--- config.mk ---
export PLATFORM = ihp-sg13g2
export DESIGN_NAME = fcs_frame_ctrl
export DESIGN_NICKNAME = d
export VERILOG_FILES = /design/src/rtl/fcs_frame_ctrl.sv
export SDC_FILE = /design/constraint.sdc
export NUM_CORES = 1
export LEC_CHECK = 0
export CORE_UTILIZATION = 30
export CTS_CLUSTER_SIZE = 4
export DETAILED_ROUTE_END_ITERATION = 16
export DONT_BUFFER_PORTS = 1
export HOLD_SLACK_MARGIN = 0.15
export PLACE_DENSITY = 0.48
export SLEW_MARGIN = 20
export SYNTH_ARGS = -nofsm -noshare
export SYNTH_HDL_FRONTEND = slang
export SYNTH_SLANG_ARGS = --single-unit
--- constraint.sdc ---
create_clock -name clock -period 1.4 [get_ports clock]
set_input_delay 0.28 -clock clock [delete_from_list [all_inputs] [get_ports clock]]
set_output_delay 0.28 -clock clock [all_outputs]
set_load 0.03 [all_outputs]
--- src/rtl/fcs_frame_ctrl.sv ---
// Frame sequencer for the serial 802.15.4 FCS engine: streams MHR+payload bytes LSB first,
// captures the engine result after a one-cycle gap and appends it to the on-air bit stream.
module fcs_frame_ctrl #(
    parameter int MAX_LEN = 125,
    parameter int LEN_W   = 7
) (
    input  logic             clock,
    input  logic             reset_n,
    input  logic             frame_start,
    input  logic [LEN_W-1:0] frame_len,
    input  logic             abort,
    input  logic [7:0]       byte_data,
    input  logic             byte_valid,
    output logic             byte_ready,
    output logic             fcs_start,
    output logic             fcs_data,
    input  logic [15:0]      fcs_reg,
    output logic             tx_bit,
    output logic             tx_valid,
    output logic             busy,
    output logic             done,
    output logic             err
);

    typedef enum logic [2:0] {
        ST_IDLE   = 3'd0,
        ST_FETCH  = 3'd1,
        ST_SHIFT  = 3'd2,
        ST_GAP    = 3'd3,
        ST_APPEND = 3'd4
    } state_t;

    localparam logic [LEN_W-1:0] MAX_LEN_C = LEN_W'(MAX_LEN);
    localparam logic [LEN_W-1:0] ONE_C     = {{(LEN_W-1){1'b0}}, 1'b1};

    state_t           state_q, state_d;
    logic [7:0]       shift_q, shift_d;
    logic [7:0]       pf_q, pf_d;
    logic             pf_full_q, pf_full_d;
    logic [LEN_W-1:0] byte_cnt_q, byte_cnt_d;
    logic [3:0]       bit_cnt_q, bit_cnt_d;
    logic [15:0]      cap_q, cap_d;
    logic             done_q, done_d;
    logic             err_q, err_d;
    logic             len_ok_s;
    logic             hs_s;
    logic             byte_ready_s;
    logic             tx_bit_s;

    // byte_cnt counts bytes still to be accepted from the source, so it excludes
    // both the byte in the shift register and any byte waiting in the prefetch buffer
    always_comb begin
        byte_ready_s = 1'b0;
        tx_bit_s     = 1'b0;
        case (state_q)
            ST_FETCH:  byte_ready_s = 1'b1;
            ST_SHIFT: begin
                byte_ready_s = !pf_full_q && (byte_cnt_q != {LEN_W{1'b0}});
                tx_bit_s     = shift_q[bit_cnt_q[2:0]];
            end
            ST_APPEND: tx_bit_s = cap_q[bit_cnt_q];
            default: begin
                byte_ready_s = 1'b0;
                tx_bit_s     = 1'b0;
            end
        endcase
    end

    assign len_ok_s   = (frame_len != {LEN_W{1'b0}}) && (frame_len <= MAX_LEN_C);
    assign hs_s       = byte_valid && byte_ready_s;
    assign byte_ready = byte_ready_s;
    assign fcs_start  = (state_q == ST_SHIFT);
    assign fcs_data   = (state_q == ST_SHIFT) ? tx_bit_s : 1'b0;
    assign tx_bit     = tx_bit_s;
    assign tx_valid   = (state_q == ST_SHIFT) || (state_q == ST_APPEND);
    assign busy       = (state_q != ST_IDLE);
    assign done       = done_q;
    assign err        = err_q;

    // Next-state and datapath update; abort overrides everything outside IDLE
    always_comb begin
        state_d    = state_q;
        shift_d    = shift_q;
        pf_d       = pf_q;
        pf_full_d  = pf_full_q;
        byte_cnt_d = byte_cnt_q;
        bit_cnt_d  = bit_cnt_q;
        cap_d      = cap_q;
        done_d     = 1'b0;
        err_d      = 1'b0;
        if (abort && (state_q != ST_IDLE)) begin
            state_d    = ST_IDLE;
            pf_d       = 8'h00;
            pf_full_d  = 1'b0;
            byte_cnt_d = {LEN_W{1'b0}};
            bit_cnt_d  = 4'd0;
        end else begin
            case (state_q)
                ST_IDLE: begin
                    if (frame_start) begin
                        if (len_ok_s) begin
                            byte_cnt_d = frame_len;
                            state_d    = ST_FETCH;
                        end else begin
                            err_d = 1'b1;
                        end
                    end else begin
                        state_d = ST_IDLE;
                    end
                end
                ST_FETCH: begin
                    if (hs_s) begin
                        shift_d    = byte_data;
                        bit_cnt_d  = 4'd0;
                        byte_cnt_d = byte_cnt_q - ONE_C;
                        state_d    = ST_SHIFT;
                    end else begin
                        state_d = ST_FETCH;
                    end
                end
                ST_SHIFT: begin
                    if (bit_cnt_q == 4'd7) begin
                        bit_cnt_d = 4'd0;
                        if (pf_full_q) begin
                            shift_d   = pf_q;
                            pf_full_d = 1'b0;
                        end else if (byte_cnt_q != {LEN_W{1'b0}}) begin
                            // underrun: a byte arriving on this same edge is dropped
                            err_d      = 1'b1;
                            byte_cnt_d = {LEN_W{1'b0}};
                            state_d    = ST_IDLE;
                        end else begin
                            state_d = ST_GAP;
                        end
                    end else begin
                        bit_cnt_d = bit_cnt_q + 4'd1;
                        if (hs_s) begin
                            pf_d       = byte_data;
                            pf_full_d  = 1'b1;
                            byte_cnt_d = byte_cnt_q - ONE_C;
                        end else begin
                            pf_full_d = pf_full_q;
                        end
                    end
                end
                ST_GAP: begin
                    cap_d     = fcs_reg;
                    bit_cnt_d = 4'd0;
                    state_d   = ST_APPEND;
                end
                ST_APPEND: begin
                    if (bit_cnt_q == 4'd15) begin
                        bit_cnt_d = 4'd0;
                        done_d    = 1'b1;
                        state_d   = ST_IDLE;
                    end else begin
                        bit_cnt_d = bit_cnt_q + 4'd1;
                    end
                end
                default: state_d = ST_IDLE;
            endcase
        end
    end

    // State and datapath registers
    always_ff @(posedge clock or negedge reset_n) begin
        if (!reset_n) begin
            state_q    <= ST_IDLE;
            shift_q    <= 8'h00;
            pf_q       <= 8'h00;
            pf_full_q  <= 1'b0;
            byte_cnt_q <= {LEN_W{1'b0}};
            bit_cnt_q  <= 4'd0;
            cap_q      <= 16'h0000;
            done_q     <= 1'b0;
            err_q      <= 1'b0;
        end else begin
            state_q    <= state_d;
            shift_q    <= shift_d;
            pf_q       <= pf_d;
            pf_full_q  <= pf_full_d;
            byte_cnt_q <= byte_cnt_d;
            bit_cnt_q  <= bit_cnt_d;
            cap_q      <= cap_d;
            done_q     <= done_d;
            err_q      <= err_d;
        end
    end

endmodule

=== Word-level counts from Yosys, hierarchy flattened ===
Index checks and enable logic that the tools add are counted.

* RAM bits: 0
* Bits of input ports: 36
* Memories: 0
* ROM bits: 0
* Output and inout bits: 8
* Register bits after elaboration: 49
* Latch bits: 0

* Multipliers: 0
* Shift operators: 0
* Bitwise gates (word level): 1
* $lt $le $gt $ge: 3
* Mux-type cells: 50
* Reductions and logical operators: 23
* Equal/unequal tests: 19
* Add/subtract/negate cells: 2
* Div/mod/pow operators: 0

{| class="wikitable"
|+ Operators with widths
! operator !! count
|-
| $mux 7 || 7
|-
| $mux 8 || 6
|-
| $pmux 7 s3 || 1
|-
| $mux 3 || 6
|-
| $mux 1 || 16
|-
| $mux 4 || 4
|-
| $pmux 4 s4 || 1
|-
| $pmux 8 s2 || 1
|-
| $pmux 3 s5 || 1
|-
| $reduce_bool 7->1 || 2
|-
| $ne 4x4->1 const B || 3
|-
| $reduce_and 5->1 || 2
|-
| $ne 3x3->1 const B || 3
|-
| $le 7x7->1 const B || 1
|-
| $sub 7x1->7 const B || 1
|-
| $eq 3x2->1 const B || 2
|-
| $ne 3x1->1 const B || 2
|-
| $pmux 1 s2 || 3
|-
| $reduce_and 2->1 || 3
|-
| $reduce_bool 2->1 || 3
|-
| $reduce_bool 3->1 || 2
|-
| $lt 4x5->1 const B || 1
|-
| $reduce_bool 5->1 || 1
|-
| $add 4x1->4 const B || 1
|-
| other kinds (19) || 25
|}

=== Logic depth before layout (Yosys ltp) ===
* Word-level depth: 8
* Mapped depth: 8
* Depth with buffers taken out: 7

=== Worst setup path before layout ===
OpenSTA, ideal clock, no wires.

* Path kind: register -> output
* From: register bit_cnt_q[0]
* To: output port tx_bit
* Slack: 0.073 ns
* Stages on the path, launching flop included: 6
* Data arrival time: 1.047 ns
* Required time: 1.120 ns
* Cell sequence: dfrbpq_1 > buf_1 > mux4_1 > nand2b_1 > a21oi_1 > a21o_1

* Word-level cells in the longest chain between the ends: 3
* Elaborated cells between the ends (all ways): 5
* Those cells by class: 5 x mux

{| class="wikitable"
|+ RTL lines
! what !! RTL line !! source
|-
| from (decl) || 41 || <nowiki>logic [3:0] bit_cnt_q, bit_cnt_d;</nowiki>
|-
| from (signal assigned) || 183 || <nowiki>bit_cnt_q <= bit_cnt_d;</nowiki>
|-
| $bmux 1 s4 / $bmux 1 s3 (equally long branches) || 61, 59 ||
|-
| $mux 1 (on tied branches) || 61, 59 ||
|-
| $pmux 1 s2 (*) || 55 || <nowiki>case (state_q)</nowiki>
|-
| to (decl) || 18 || <nowiki>output logic tx_bit,</nowiki>
|}

Mark *: on every way between the ends. The rest lies on a longest branch, timed or not. The select of a mux whose other input is x is not followed.

=== Final worst setup path ===
* From: register bit_cnt_q[2]
* To: output port tx_bit

Same word-level chain as after synthesis.

==> metrics.cfg <==
[logic_synthesis]
yosysUniqueCellTypes=35
synth_top_cell_by_area=dfrbpq_1
ys_seq_area_frac=0.487
avgSynthCellArea_um2=17.7
ys.flop_type=dfrbpq_1
yosys_register_bits=49
syn_area_mm2=0.00493
synth.area.top_cells=dfrbpq_1, mux2_1, o21ai_1, mux4_1, a21oi_1
syn_nets=314
yosys_warnings=1
yosysTopAreaCellShare=0.487
synth_cells=278

[die]
ioPinCount=44
die_w_um=163
start_util=0.310
rows=33
die-area_mm2=0.0266
core_area_mm2=0.0159
die_height_um=163
well_tap_count=0

[timing]
period_share=1.02
holdWs_ns=0.174
rsz0062_at_grt=true
max_freq_mhz=702
maxSlewViolCount=0
hold_viol=0
layout_setup_ws_ns=-0.0237
fin_tns_setup_ns=-0.0237
drv_fanout=3
finalClockSkew_ns=0.00701
timing.slew.headroom=0.789
tightest_slew_ns=0.530
setup_viol=1
min_period_ns=1.42

[layout]
nets=392
syn_to_final_growth_pct=19.6
num-fill-cells=1028
layoutNonFillerInstCount=361
mostFrequentLayoutCells=dfrbpq_1, buf_1, o21ai_1
fin_util=0.370
n_antenna_cell=0
final_common_cell=dfrbpq_1
drive_above_1_share=0.169

[setup_path]
startpoint=bit_cnt_q[2]$_DFFE_PN0P_
end_kind=output port
cp-start-kind=flip-flop
cp.required_ns=1.12
arrival_ns=1.14
path_class=reg -> out
reg2reg_from=state_q[2]$_DFFE_PN0P_
crit_fanout=3

[clocking]
tritoncts=built
clock-sinks=49
clk_pin_slew_ns=0.05
numCtsBuffers=9
cts_buffer_depth=2
clock_latency_ns=0.23
cts_max_level=3
cts_root_buf=buf_4

[hold_path]
hold_path_startpoint=byte_data[0]
hold_path_class=in -> reg

[grt]
use_metal4=0
grt_first_pass_wirelength_um=14900
use_metal2=0.121
grt_overflow_total=0
grt_usage=0.0497
antenna_found_initial=0
grt_start_max_net_pins=50
top_usage_layer=Metal2
grt_util_metal3=0.0819
grt_pass1_vias=2374

[route]
drtAntennaViolNets=0
vias=2267
route.metal3.wl_um=4330
wl_metal2_um=5120
wl_metal4_um=304
drt_iter0_drc=123
first_pass_iters=4
drt-total-wl_um=9760
drc_errors=0
routed_via_density=6.28
wl_per_cell_um=27.0

[placed_design]
routabilityCongestion=0.491
dpl.hpwl_um=7100
dp_cells=313
port_buffers=0

[pwr]
swShare=0.278
seqPwrFrac=0.523
power.density_mw_per_mm2=915
p_int_mw=3.90
power_frac_comb=0.369
p_leak_nw=654
p_sw_mw=1.50
vdd_drop_max_mv=6.71
clkPwrFrac=0.107

[status]
status=complete, but fails checks
failed_checks=fanout limit, setup timing

[run]
max_cap_violations=0

-- critical path: stages (launching register included) --
cell and delay, ns:
dfrbpq_2 0.20, buf_8 0.08, mux4_1 0.21, nor2b_2 0.09, a21oi_2 0.06, o21ai_1 0.07, a21o_2 0.20
-- logic make-up (layout without fill, tap and decap cells) --
group                     Yosys count  count (layout)  share of synthesized area
buffers and inverters              30             113                     0.0493
DFF                                49              49                      0.487
and+or+nand+nor                    93              93                      0.171
muxes                              31              31                      0.140
xor gates and xnor gates            1               1                    0.00294
AOI/OAI and AO/OA                  74              74                      0.150
-- final timing paths --
check | slack [ns] | depth (start not counted) | endpoint
min reg2reg | 0.29 | 2 | pf_q[0]$_DFFE_PN0P_
max reg2reg | 0.10 | 8 | byte_cnt_q[2]$_DFFE_PN0P_
max in group asynchronous | 0.36 | 1 | cap_q[13]$_DFFE_PN0P_
min in group asynchronous | 0.69 | 1 | state_q[2]$_DFFE_PN0P_
max | -0.02 | 6 | tx_bit
min | 0.17 | 2 | pf_q[0]$_DFFE_PN0P_
-- state kept, by name (all words and copies together) (netlist names) --
register / count
cap_q: 16
pf_q: 8
shift_q: 8
byte_cnt_q: 7
bit_cnt_q: 4
state_q: 3
done: 1
err: 1
pf_full_q: 1
-- final cells by class --
cell class	count	area (um^2)	area share
inverters	17	96.2	0.0163
clock buffers	9	131	0.0221
multi-input cells	199	2360	0.399
repair buffers	80	869	0.147
flip-flops and latches	49	2410	0.408
clock inverters	7	38.1	0.00646
-- cell usage after synthesis, types with 7 or more instances --
library cell,n
o21ai_1,33
a21oi_1,23
nor2_1,11
and2_1,7
buf_1,7
mux2_1,19
a21o_1,10
inv_1,16
dfrbpq_1,49
nand2_1,28
nor3_1,8
nor4_1,8
-- power groups by stage --
stage | Combinational, mW | Sequential, mW | Clock, mW
2_1_floorplan | 1.33 | 2.78 | 0
3_3_place_gp | 1.73 | 2.84 | 0
3_5_place_dp | 1.73 | 2.85 | 0
4_1_cts | 1.83 | 2.83 | 0.599
5_1_grt | 2.19 | 2.87 | 0.652
6_report | 1.99 | 2.83 | 0.580
-- per-layer routing --
layer | part of all wire | vias to the layer above
Metal5 | 0 | -
Metal4 | 0.031 | 0
Metal3 | 0.44 | 40
Metal2 | 0.52 | 1032
Metal1 | - | 1195
-- what timing repair did --
| action | in CTS | in global routing |
|---|---|---|
| setup buffers | 8 | 5 |
| endpoints found under the hold margin | 1 | 33 |
| resized for setup | 18 | 20 |
| pin swaps | 3 | 8 |
| endpoints found under the setup margin | 5 | 20 |
| hold buffers | 1 | 18 |
-- per-stage QoR --
step / power (mW) / cell area, um^2 / setup slack [ns]
floorplan: 4.11 / 4930 / 0.0728
global placement: 4.58 / 5160 / 0.0689
detailed placement: 4.57 / 5160 / 0.0635
CTS: 5.25 / 5480 / -0.0376
global route: 5.71 / 5900 / -0.100
finish: 5.40 / 5900 / -0.0237
No activity file was read; power rests on OpenSTA's default activity.
